===== config.mk =====
export PLATFORM = ihp-sg13g2
export DESIGN_NAME = cordic2_sched
export DESIGN_NICKNAME = d
export VERILOG_FILES = /design/src/rtl/cordic2_pkg.sv /design/src/rtl/cordic2_tag_pipe.sv /design/src/rtl/cordic2_sched.sv
export SDC_FILE = /design/constraint.sdc
export NUM_CORES = 1
export LEC_CHECK = 0
export ABC_AREA = 1
export ABC_CLOCK_PERIOD_IN_PS = 5200
export BUFFER_PORTS_ARGS = -buffer_cell sg13g2_buf_2
export CAP_MARGIN = 15
export CORE_MARGIN = 18
export CORE_UTILIZATION = 50
export DETAILED_ROUTE_END_ITERATION = 8
export MAX_ROUTING_LAYER = Metal4
export PLACE_DENSITY = 0.87
export SYNTH_ARGS = -nofsm -noshare
export SYNTH_HDL_FRONTEND = slang
export SYNTH_SLANG_ARGS = --single-unit
export TNS_END_PERCENT = 1

===== constraint.sdc =====
create_clock -name clk -period 5.2 [get_ports clk]
set_input_delay 0.78 -clock clk [delete_from_list [all_inputs] [get_ports clk]]
set_output_delay 0.78 -clock clk [all_outputs]
set_load 0.005 [all_outputs]

===== src/rtl/cordic2_pkg.sv =====
// Shared types and constants for the cordic2 request scheduler.
// A delay-line stage records whether an issue occupies it and which requester owns it.
package cordic2_pkg;

  localparam int FP32_W      = 32;
  localparam int CORDIC2_LAT = 16;

  typedef logic req_tag_t;

  typedef struct packed {
    logic     v;
    req_tag_t tag;
  } delay_stage_t;

endpackage


===== src/rtl/cordic2_tag_pipe.sv =====
// Non-stallable {valid, tag} shift register that follows each issue through cordic2.
// Exposes the tail stage and a flag telling whether any stage is occupied.
module cordic2_tag_pipe
  import cordic2_pkg::*;
#(
  parameter int DEPTH = CORDIC2_LAT + 1
) (
  input  logic         clk,
  input  logic         reset,
  input  delay_stage_t in_stage,
  output delay_stage_t tail,
  output logic         any_valid
);

  delay_stage_t stages [DEPTH];

  always_ff @(posedge clk or posedge reset) begin
    if (reset) begin
      for (int i = 0; i < DEPTH; i++) stages[i] <= '0;
    end else begin
      stages[0] <= in_stage;
      for (int i = 1; i < DEPTH; i++) stages[i] <= stages[i-1];
    end
  end

  always_comb begin
    any_valid = 1'b0;
    for (int i = 0; i < DEPTH; i++) any_valid = any_valid | stages[i].v;
  end

  assign tail = stages[DEPTH-1];

endmodule


===== src/rtl/cordic2_sched.sv =====
// Round-robin scheduler sharing one free-running cordic2 pipeline between two requesters,
// with per-requester in-flight caps and tag-routed result return.
module cordic2_sched
  import cordic2_pkg::*;
#(
  parameter int CORDIC_LAT   = CORDIC2_LAT,
  parameter int MAX_INFLIGHT = 8,
  parameter int CNT_W        = 4
) (
  input  logic              clk,
  input  logic              reset,
  input  logic              req0_valid,
  input  logic [FP32_W-1:0] req0_theta,
  output logic              req0_ready,
  input  logic              req1_valid,
  input  logic [FP32_W-1:0] req1_theta,
  output logic              req1_ready,
  output logic              res0_valid,
  output logic [FP32_W-1:0] res0_data,
  output logic              res1_valid,
  output logic [FP32_W-1:0] res1_data,
  output logic [FP32_W-1:0] cordic_theta,
  input  logic [FP32_W-1:0] cordic_result,
  output logic              idle
);

  logic [CNT_W-1:0]  cnt0, cnt1;
  logic              rr_last;
  logic              elig0, elig1, grant0, grant1;
  logic              retire0, retire1, pipe_busy;
  logic [FP32_W-1:0] hold0, hold1;
  delay_stage_t      issue_stage, tail;

  // Grants are suppressed while reset is held so nothing looks accepted during reset.
  always_comb begin
    issue_stage     = '0;
    elig0           = !reset && req0_valid && (cnt0 < CNT_W'(MAX_INFLIGHT));
    elig1           = !reset && req1_valid && (cnt1 < CNT_W'(MAX_INFLIGHT));
    grant0          = elig0 && (!elig1 || rr_last);
    grant1          = elig1 && (!elig0 || !rr_last);
    issue_stage.v   = grant0 || grant1;
    issue_stage.tag = grant1;
    retire0         = tail.v && (tail.tag == 1'b0);
    retire1         = tail.v && (tail.tag == 1'b1);
  end

  // One extra stage covers the operand register sitting in front of cordic2.
  cordic2_tag_pipe #(
    .DEPTH(CORDIC_LAT + 1)
  ) u_tag_pipe (
    .clk      (clk),
    .reset    (reset),
    .in_stage (issue_stage),
    .tail     (tail),
    .any_valid(pipe_busy)
  );

  always_ff @(posedge clk or posedge reset) begin
    if (reset) begin
      cordic_theta <= '0;
      rr_last      <= 1'b1;
    end else if (grant0) begin
      cordic_theta <= req0_theta;
      rr_last      <= 1'b0;
    end else if (grant1) begin
      cordic_theta <= req1_theta;
      rr_last      <= 1'b1;
    end
  end

  always_ff @(posedge clk or posedge reset) begin
    if (reset) begin
      cnt0 <= '0;
      cnt1 <= '0;
    end else begin
      if (grant0 && !retire0)      cnt0 <= cnt0 + CNT_W'(1);
      else if (!grant0 && retire0) cnt0 <= cnt0 - CNT_W'(1);
      if (grant1 && !retire1)      cnt1 <= cnt1 + CNT_W'(1);
      else if (!grant1 && retire1) cnt1 <= cnt1 - CNT_W'(1);
    end
  end

  always_ff @(posedge clk or posedge reset) begin
    if (reset) begin
      hold0 <= '0;
      hold1 <= '0;
    end else begin
      if (retire0) hold0 <= cordic_result;
      if (retire1) hold1 <= cordic_result;
    end
  end

  // A retire with nothing outstanding would mean the tag line and counters disagree.
  always @(posedge clk) begin
    if (!reset) begin
      assert (!(retire0 && !grant0 && cnt0 == '0));
      assert (!(retire1 && !grant1 && cnt1 == '0));
    end
  end

  assign req0_ready = grant0;
  assign req1_ready = grant1;
  assign res0_valid = retire0;
  assign res1_valid = retire1;
  assign res0_data  = retire0 ? cordic_result : hold0;
  assign res1_data  = retire1 ? cordic_result : hold1;
  assign idle       = !pipe_busy && !issue_stage.v;

endmodule


# Yosys cells after proc, flatten, opt, wreduce, memory -nomap -nowiden
# Cells that the tools add are included.
totals:
  register_bits: 139
  in_bits: 100
  output_inout_bits: 101
  wordCells: 102
op_classes:
  n_addsub: 4
  n_lt_le_gt_ge: 2
  mux: 10
  n_bitwise: 17
  n_reduce_logical: 29
ops:
  columns: ["cell", "count"]
  rows:
  - ["32-bit two-way mux", 4]
  - ["4-bit two-way mux", 4]
  - ["1-bit OR", 16]
  - ["1-bit logical AND", 13]
  - ["1-bit logical NOT", 10]
  - ["4-bit by 1-bit adder with 4-bit output, second input constant", 2]
  - ["4-bit < comparator, second input constant", 2]
  - ["4-bit by 1-bit subtractor with 4-bit output, second input constant", 2]
  - ["2-bit nonzero test", 3]
  - ["1-bit logical OR", 3]
  - ["1-bit two-way mux", 2]
  - ["1-bit inverter", 1]

# Logic depth before layout (Yosys ltp)
# Gate-level depths: netlist of the first run.
logic_depth:
  depth_word: 18
  ltp_mapped: 11
  depth_no_buf: 11

# Modules after synthesis
# Synthesis of the first run repeated with hierarchy kept, for this count alone.
hier_totals:
  cells_unflattened: 554
  hier_area_um2: 10217.5
by_module_without_submodules:
  columns: ["mod", "instances", "cells_each", "area_per_inst_um2", "seq_area_each_um2"]
  rows:
  - ["cordic2_sched", 1, 502, 8395.8, 5143.8]
  - ["cordic2_tag_pipe", 1, 52, 1821.7, 1665.6]

# Least setup slack after synthesis of the first run
# OpenSTA, ideal clock, no wires.
synth_path:
  kind: "input-to-output"
  from: "in reset"
  to: "out idle"
  arrival_ps: 3485
  required_ps: 4420
  path_slack_ps: 935
  stages: 7
  n_path_buf: 1
  path_cell_list: "inv_1 > nand3_1 > inv_1 > nor2_1 > buf_1 > nand3_1 > nor2_1"
synth_via:
  elab_chain_len: 9
  word_cells_on_any_way: 14
  classes_between: "reduce/logical: 14"
synth_rtl:
  columns: ["item", "line", "source"]
  rows:
  - ["start: declaration", "cordic2_sched.sv:11", "input logic reset,"]
  - ["1-bit logical NOT (*)", null, null]
  - ["1-bit logical AND, on equally long branches (2 in series)", "cordic2_sched.sv:38, cordic2_sched.sv:37", null]
  - ["1-bit logical NOT, on equally long branches", "cordic2_sched.sv:39, cordic2_sched.sv:40", null]
  - ["1-bit logical OR, on equally long branches", "cordic2_sched.sv:39, cordic2_sched.sv:40", null]
  - ["1-bit logical AND, on equally long branches", "cordic2_sched.sv:39, cordic2_sched.sv:40", null]
  - ["1-bit logical OR (*)", "cordic2_sched.sv:41", "issue_stage.v = grant0 || grant1;"]
  - ["1-bit logical NOT (*)", "cordic2_sched.sv:107", "assign idle = !pipe_busy && !issue_stage.v;"]
  - ["1-bit logical AND (*)", "cordic2_sched.sv:107", null]
  - ["end: declaration", "cordic2_sched.sv:24", "output logic idle"]
# Every way passes the cells marked *; elsewhere a longest branch is shown, timed or not.

# Final worst setup path of the first run
layout_path:
  from: "reg u_tag_pipe.stages, in the netlist u_tag_pipe.tail[0]"
  to: "out res0_data[30]"
layout_via:
  elab_chain_len: 3
layout_rtl:
  columns: ["item", "line", "source"]
  rows:
  - ["start: declaration", "cordic2_tag_pipe.sv:15", "delay_stage_t stages [DEPTH];"]
  - ["1-bit inverter", "cordic2_sched.sv:43", "retire0 = tail.v && (tail.tag == 1'b0);"]
  - ["1-bit logical AND", "cordic2_sched.sv:43", null]
  - ["32-bit two-way mux", "cordic2_sched.sv:105", "assign res0_data = retire0 ? cordic_result : hold0;"]
  - ["end: declaration", "cordic2_sched.sv:19", "output logic [FP32_W-1:0] res0_data,"]
# No other way between the ends.

==> results of run 1 <==
## layer usage
layer | up-vias | share of wire, % | track usage [%]
Metal1 | 2358 | - | -
Metal2 | 2196 | 52 | 24.5
Metal3 | 123 | 45 | 15.4
Metal4 | 0 | 2.6 | 0
Metal5 | - | 0 | -
## power by group
group,switching (mW),internal [mW],total (mW)
Combinational,0.469,0.372,0.841
Clock,0.381,0.917,1.30
Sequential,0.116,2.07,2.18
## registers in the layout, indices dropped and copies added (netlist names)
signal,cells
hold0,32
hold1,32
cordic_theta,32
rr_last,1
cnt0,4
u_tag_pipe.tail,2
cnt1,4
u_tag_pipe.stages,32
## synth_stat cells (all sizes together)
library cell,number,area share [%]
xor2,1,0.15
a21oi,2,0.19
buf,27,2.0
o21ai,102,9.5
nor4,3,0.33
a22oi,32,3.6
nor2,10,0.82
inv,54,3.0
nor3,2,0.26
nand3,6,0.56
nand2,114,8.5
xnor2,7,1.0
dfrbpq,139,70
nand4,2,0.22
nand2b,3,0.28
## logic make-up (layout without fill, tap and decap cells)
kind of cell	after synthesis	after routing
AO/OA/AOI/OAI	136	136
buffers and inverters	81	374
flip-flops	139	139
XOR/XNOR	8	8
AND/OR/NAND/NOR	140	140
## through the flow
| stage | power (mW) | setup WS, ps | area [µm²] |
|---|---|---|---|
| after floorplan | 2.54 | 935 | 9780 |
| after global placement | 2.97 | 2760 | 11800 |
| after detailed placement | 3.02 | 2710 | 11800 |
| after CTS | 4.33 | 2450 | 13400 |
| after global routing | 4.51 | 2260 | 13400 |
| final | 4.32 | 2450 | 13400 |
## cell type report
| cell class | count | area share, % |
|---|---|---|
| Sequential cell | 139 | 50.8 |
| Multi-Input combinational cell | 284 | 18.5 |
| Timing Repair Buffer | 260 | 16.8 |
| Clock buffer | 49 | 11.2 |
| Inverter | 54 | 2.19 |
| Clock inverter | 11 | 0.447 |
## worst max path at each step
stage / from / end / slack, ps / cells after the start
2_1_floorplan: reset / idle / 930 / 7
3_3_place_gp: reset / idle / 2760 / 8
3_5_place_dp: reset / idle / 2710 / 8
4_1_cts: u_tag_pipe.tail[0] / res0_data[30] / 2450 / 10
5_1_grt: u_tag_pipe.tail[0] / res0_data[30] / 2260 / 10
6_report: u_tag_pipe.tail[0] / res0_data[30] / 2450 / 10
==> results.py, run 1 <==
metrics = {
    "power": {
        "vdd_drop_max_mv": 4.00,
        "power_density_nw_per_um2": 322,
        "power.leakage_nw": 466,
    },
    "setup_path": {
        "end_kind": "output port",
        "cp_common_cell": "buf_1",
        "critPathKind": "flip-flop to output port",
        "r2r_slack_ps": 3560,
        "crit_fanout": 8,
        "crit_arrival_ps": 1970,
        "crit_required_ps": 4420,
        "critPathBufInv": 7,
        "crit-reg2reg-capture": "hold0[30]",
        "cp_top_family": "buffers and inverters",
        "path_cells": "nand2b_1, buf_1, buf_1, buf_1, buf_1, buf_1, buf_1, nand2_1, o21ai_1, buf_2",
        "start_kind": "flip-flop",
        "max_stage_delay_ps": 190,
        "rr_worst_depth": 9,
        "critPathSlowestCell": "buf_1",
        "r2r-start": "u_tag_pipe.tail[0]",
    },
    "detailed_routing": {
        "vias_per_cell": 5.87,
        "via_count": 4677,
        "wl_metal2_um": 11600,
        "dr.pass1.iters": 5,
        "wl_metal3_um": 10100,
        "wl_um": 22300,
        "drt-initial-drc-count": 306,
        "drc": 0,
        "dr_wl_metal4_um": 587,
        "wl_per_cell_um": 28.0,
        "antenna_left": 0,
    },
    "grt": {
        "antenna_found_initial": 0,
        "gr-total-overflow": 0,
        "grt_pass1_vias": 4772,
        "grt_max_degree": 17,
        "track_usage_pct": 13.5,
        "grt_pass1_wl_um": 34100,
    },
    "clock_tree": {
        "hold_buffers": 0,
        "cts_setup_buffers": 0,
        "htreeDepth": 5,
        "cts-root-buf": "buf_8",
        "cts_num_sinks": 139,
        "clk_pin_slew_ps": 20,
        "cts_buffer_depth": 3,
        "cts_buffers": 49,
        "cts_resized": 0,
        "cts_tree": "done",
        "clk_latency_ps": 360,
    },
    "min_path": {
        "hold_path_class": "flip-flop to flip-flop",
        "hold_depth": 0,
        "hp-start": "u_tag_pipe.stages[12]",
        "min_delay_worst_endpoint": "u_tag_pipe.stages[10]",
    },
    "logic_synthesis": {
        "syn_nets": 604,
        "synth_comb_area_leader": "compound AO/OA/AOI/OAI gates",
        "synth-compound-area-share_pct": 13.2,
        "synth_cell_types": 18,
        "ys_warn_count": 1,
        "ys_seq_elements": 139,
        "synth_mux_area_share_pct": 0,
        "ys_seq_area_share_pct": 69.6,
        "yosys.area_share.simple_pct": 11.0,
        "synthXorXnorAreaFrac_pct": 1.19,
        "syn_avg_cell_area_um2": 19.4,
        "synth_area_um2": 9780,
        "synthCells": 504,
    },
    "timing": {
        "max_freq_mhz": 364,
        "rsz0062_at_grt": "false",
        "hold_viol_final": 0,
        "drv_fanout": 1,
        "max_slew.worst_pin.slew_ps": 389,
        "finalSetupTns_ps": 0,
        "slew_violations": 0,
        "setup_viol": 0,
        "whs_ps": 186,
        "fin_crit_ps": 2750,
        "finalClockSkew_ps": 5.74,
        "post-route-period-util_pct": 52.8,
        "maxSlewHeadroom_pct": 84.5,
    },
    "final_layout": {
        "drive_above_1_share_pct": 31.7,
        "nNetsFinal": 888,
        "ff_latch_area_um2": 6810,
        "layout_common_cells": "200 x buf_2, 139 x dfrbpq_1, 113 x nand2_1, 102 x o21ai_1, 65 x inv_1",
        "final_common_cell": "buf_2",
        "syn_to_final_growth_pct": 37.0,
        "fin_util_pct": 70.7,
        "fill_cells": 826,
        "diodes": 0,
        "multi_input_area_um2": 2480,
        "stdcell_count": 797,
    },
    "floorplan": {
        "die-area_um2": 30900,
        "design.core.area_um2": 18900,
        "die_w_um": 176,
        "die_height_um": 176,
        "start_util_pct": 51.6,
        "io_pins": 201,
        "tapCellCount": 0,
        "rows": 36,
    },
    "run_status": {
        "status": "finished, violations left",
        "violations": "fanout limit",
    },
    "placed_design": {
        "routabilityCongestion": 0.773,
        "dp.cells": 737,
        "io_buffer_count": 200,
        "hpwl_um": 17100,
    },
    "job": {
        "drv_cap": 0,
    },
}
No activity file was read; power rests on OpenSTA's default activity.
==> run 2, diff against run 1 <==
Settings changed: ABC_CLOCK_PERIOD_IN_PS 5200 to 2810.
Clock period 5.2 ns to 2.81 ns, I/O delays scaled along.
==> results.py, run 2 (synthesis results as in run 1) <==
metrics = {
    "grt": {
        "grt_pass1_vias": 4754,
        "antenna_found_initial": 0,
        "grt_max_degree": 17,
        "gr-total-overflow": 0,
        "track_usage_pct": 13.1,
        "grt_pass1_wl_um": 33200,
    },
    "timing": {
        "rsz0062_at_grt": "false",
        "setup_viol": 0,
        "slew_violations": 0,
        "maxSlewHeadroom_pct": 86.0,
        "fin_crit_ps": 2000,
        "finalClockSkew_ps": 5.67,
        "hold_viol_final": 0,
        "finalSetupTns_ps": 0,
        "drv_fanout": 1,
        "max_freq_mhz": 500,
        "max_slew.worst_pin.slew_ps": 351,
        "post-route-period-util_pct": 71.2,
        "whs_ps": 189,
    },
    "setup_path": {
        "crit_fanout": 8,
        "max_stage_delay_ps": 310,
        "critPathBufInv": 3,
        "start_kind": "flip-flop",
        "crit_arrival_ps": 1580,
        "end_kind": "output port",
        "cp_top_family": "buffers and inverters",
        "critPathKind": "flip-flop to output port",
        "cp_common_cell": "buf_1",
        "path_cells": "nand2_1, buf_1, buf_1, o21ai_1, buf_2",
        "critPathSlowestCell": "nand2_1",
        "crit_required_ps": 2390,
    },
    "clock_tree": {
        "cts_num_sinks": 139,
        "cts_resized": 0,
        "clk_latency_ps": 360,
        "clk_pin_slew_ps": 20,
        "hold_buffers": 0,
        "cts_buffer_depth": 3,
        "cts_tree": "done",
        "htreeDepth": 5,
        "cts_buffers": 49,
        "cts-root-buf": "buf_8",
        "cts_setup_buffers": 0,
    },
    "detailed_routing": {
        "vias_per_cell": 5.77,
        "via_count": 4600,
        "wl_per_cell_um": 27.4,
        "drt-initial-drc-count": 259,
        "drc": 0,
        "dr.pass1.iters": 4,
        "antenna_left": 0,
        "wl_um": 21900,
    },
    "final_layout": {
        "final_common_cell": "buf_2",
        "syn_to_final_growth_pct": 37.0,
        "diodes": 0,
        "final_cell_area_um2": 13400,
        "layout_common_cells": "200 x buf_2, 139 x dfrbpq_1, 113 x nand2_1, 102 x o21ai_1, 64 x inv_1",
        "drive_above_1_share_pct": 31.9,
        "nNetsFinal": 888,
        "fin_util_pct": 70.7,
    },
    "floorplan": {
        "io_pins": 201,
        "die_height_um": 176,
        "die_w_um": 176,
        "tapCellCount": 0,
        "design.core.area_um2": 18900,
        "start_util_pct": 51.6,
        "die-area_um2": 30900,
        "rows": 36,
    },
    "power": {
        "power.leakage_nw": 474,
        "post-layout-total-power_mw": 7.98,
        "vdd_drop_max_mv": 9.41,
        "power_density_nw_per_um2": 596,
    },
    "placed_design": {
        "placed_area_um2": 11800,
        "routabilityCongestion": 0.756,
        "hpwl_um": 17000,
        "io_buffer_count": 200,
    },
    "min_path": {
        "hold_path_class": "flip-flop to flip-flop",
    },
    "job": {
        "drv_cap": 0,
    },
    "run_status": {
        "status": "finished, violations left",
        "violations": "fanout limit",
    },
}
==> run 2: path summary, 6_finish.rpt <==
path                                            from            endpoint  slack, ps  cells past startpoint
worst max-delay path              u_tag_pipe.tail[1]       res1_data[17]        810                      5
worst min-delay path            u_tag_pipe.stages[2]  u_tag_pipe.tail[0]        190                      0
worst max register to register    u_tag_pipe.tail[0]             cnt0[3]       1250                     12
worst min register to register  u_tag_pipe.stages[2]  u_tag_pipe.tail[0]        190                      0
max in group asynchronous                      reset           hold0[28]       1340                      7
min in group asynchronous                      reset     cordic_theta[0]        510                      3
==> run 2: per-layer routing <==
layer   part of all wire [%]  up-vias  wire [µm]  track usage, %
Metal4                   3.0        0        655           0.220
Metal1                     -     2353          -               -
Metal2                    50     2116      10900            22.3
Metal5                     0        -          0               -
Metal3                    47      131      10300            15.8
==> run 2: through the flow <==
step	worst slack, ps	std cells
after floorplan	358	504
after global placement	1080	737
after detailed placement	993	737
after CTS	783	797
after global routing	687	797
final	810	797
==> run 2: power breakdown <==
part / internal [mW] / switching [mW]
combinational: 0.690 / 0.860
clock: 1.70 / 0.704
sequential: 3.82 / 0.211
total: 6.21 / 1.78
==> run 2: cell type report <==
type	count	area, µm²
clock inverter	11	59.9
clock buffer	49	1500
sequential	139	6810
multi-input combinational	284	2480
timing repair buffer	260	2250
fill	776	5540
inverter	54	296
==> run 3, diff against run 2 <==
Settings changed: ABC_AREA 1 to 0, ABC_CLOCK_PERIOD_IN_PS 2810 to 1750, CORE_UTILIZATION 50 to 45, PLACE_DENSITY 0.87 to 0.83.
Clock period 2.81 ns to 1.75 ns, I/O delays scaled along.
==> results.py, run 3 <==
metrics = {
    "final_layout": {
        "drive_above_1_share_pct": 38.8,
        "final_common_cell": "buf_2",
        "syn_to_final_growth_pct": 36.1,
        "layout_common_cells": "203 x buf_2, 139 x dfrbpq_1, 66 x mux2_1, 47 x inv_1, 44 x buf_1",
        "nNetsFinal": 761,
        "diodes": 0,
    },
    "logic_synthesis": {
        "synth.largest_area_cell": "dfrbpq_1",
        "syn_avg_cell_area_um2": 25.4,
        "synthFlopType": "dfrbpq_1",
        "ys_warn_count": 1,
        "ys_top_cells_by_area": "dfrbpq_1 70%, mux2_1 12%, a22oi_1 3.8%",
        "syn_nets": 481,
        "synth_cell_types": 31,
        "synthCells": 381,
        "yosys.area.top_type_share_pct": 70.3,
        "ys_seq_elements": 139,
        "ys_top_cells_by_count": "139 x dfrbpq_1, 66 x mux2_1, 37 x inv_1, 37 x o21ai_1, 34 x a22oi_1",
        "ys_seq_area_share_pct": 70.3,
        "synth_most_common_cell": "dfrbpq_1",
        "synth_area_um2": 9690,
    },
    "timing": {
        "whs_ps": 74.6,
        "maxSlewHeadroom_pct": 89.7,
        "max_slew.worst_pin.slew_ps": 257,
        "finalClockSkew_ps": 9.46,
        "fin_crit_ps": 1600,
        "setup_slack_ps": 145,
        "max_freq_mhz": 623,
        "rsz0062_at_grt": "false",
        "setup_viol": 0,
        "drv_fanout": 1,
        "post-route-period-util_pct": 91.7,
        "hold_viol_final": 0,
        "slew_violations": 0,
        "finalSetupTns_ps": 0,
    },
    "floorplan": {
        "rows": 38,
        "die_w_um": 183,
        "start_util_pct": 46.1,
        "io_pins": 201,
        "design.core.area_um2": 21000,
        "die-area_um2": 33400,
        "die_height_um": 183,
        "tapCellCount": 0,
    },
    "clock_tree": {
        "cts_buffers": 49,
        "htreeDepth": 5,
        "cts_num_sinks": 139,
        "cts_setup_buffers": 0,
        "cts_tree": "done",
        "cts-root-buf": "buf_8",
        "clk_pin_slew_ps": 30,
        "cts_buffer_depth": 3,
        "clk_latency_ps": 360,
    },
    "detailed_routing": {
        "drt-initial-drc-count": 177,
        "wl_um": 20400,
        "antenna_left": 0,
        "dr.pass1.iters": 4,
        "drc": 0,
        "via_count": 3882,
        "wl_per_cell_um": 30.5,
        "vias_per_cell": 5.79,
    },
    "setup_path": {
        "critPathKind": "flip-flop to output port",
        "crit-reg2reg-capture": "cordic_theta[3]",
        "start_kind": "flip-flop",
        "critPathSlowestCell": "mux2_1",
        "crit_fanout": 7,
        "r2r_slack_ps": 480,
        "crit_arrival_ps": 1340,
        "r2r-start": "cnt1[3]",
        "crit_required_ps": 1490,
        "end_kind": "output port",
        "cp_common_cell": "buf_1",
        "path_cells": "nand2_2, inv_4, buf_1, buf_1, mux2_1, buf_2",
        "rr_worst_depth": 6,
        "max_stage_delay_ps": 210,
    },
    "power": {
        "power_density_nw_per_um2": 881,
        "vdd_drop_max_mv": 6.24,
        "post-layout-total-power_mw": 11.6,
        "power.leakage_nw": 618,
    },
    "run_status": {
        "status": "finished, violations left",
        "violations": "fanout limit",
    },
    "grt": {
        "gr-total-overflow": 0,
        "grt_pass1_vias": 4356,
        "grt_max_degree": 17,
        "track_usage_pct": 11.4,
        "grt_pass1_wl_um": 31200,
        "antenna_found_initial": 0,
    },
    "placed_design": {
        "place_ws_ps": 362,
        "hpwl_um": 15700,
        "io_buffer_count": 200,
        "routabilityCongestion": 0.794,
    },
    "min_path": {
        "hold_depth": 3,
        "hp-start": "req1_theta[17]",
        "hold_path_class": "input pin to flip-flop",
        "min_delay_worst_endpoint": "cordic_theta[17]",
    },
    "job": {
        "drv_cap": 0,
    },
}
-- run 3: cell count changes after synthesis, moves of 3 or more --
cell	change
inv_1	-17
mux2_1	+66
buf_8	+5
o21ai_1	-65
a21o_1	+3
buf_1	-26
buf_2	+12
nand3_1	-5
nand2_1	-111
-- run 3: worst max-delay path by stage --
stage,startpoint,endpoint,slack (ps)
floorplan,reset,req0_ready,180
global placement,u_tag_pipe.tail[1],res1_data[27],390
detailed placement,u_tag_pipe.tail[1],res1_data[10],360
CTS,u_tag_pipe.tail[0],res0_data[8],0.5
global route,cnt1[3],idle,10
finish,u_tag_pipe.tail[1],res1_data[23],150
-- run 3: worst max-delay path, delay by kind of cell, from the launching register on --
kind | cells | cell delay (ps)
flops | 1 | 200
simple gates | 1 | 140
buf+inv | 4 | 420
mux | 1 | 210
-- run 3: per-stage QoR --
stage	area (µm²)	instances	utilization, %
after global routing	13200	670	62.7
after global placement	11600	610	55.2
after detailed placement	11600	610	55.2
after floorplan	9700	381	-
final	13200	670	62.7
after CTS	13200	670	62.7
-- run 3: per-layer routing --
metal	vias up	wire length, µm	track usage [%]
Metal5	-	0	-
Metal4	0	269	0.0135
Metal3	57	9930	14.2
Metal2	1819	10200	19.0
Metal1	2006	-	-
-- run 3: cell type report --
class / instances / area (µm²)
Sequential cell: 139 / 6810
Multi-Input combinational cell: 184 / 2410
Fill cell: 939 / 7840
Inverter: 39 / 236
Clock buffer: 49 / 1500
Clock inverter: 11 / 59.9
Timing Repair Buffer: 248 / 2180
-- run 3: report_power, final --
| part | internal [mW] | switching [mW] |
|---|---|---|
| Clock | 2.72 | 1.12 |
| Sequential | 5.69 | 0.302 |
| Combinational | 0.973 | 0.821 |
-- run 3: timing repair --
action	in CTS	in global routing
setup endpoints to repair	8	35
gates resized for setup	1	5
hold buffers	0	0
-- run 3: cell families after synthesis --
family	Yosys count	share of synthesized area, %
flops	139	70.3
compound gates	75	7.81
xor+xnor	7	1.05
buf+inv	58	4.91
mux	66	12.4
simple gates	36	3.61
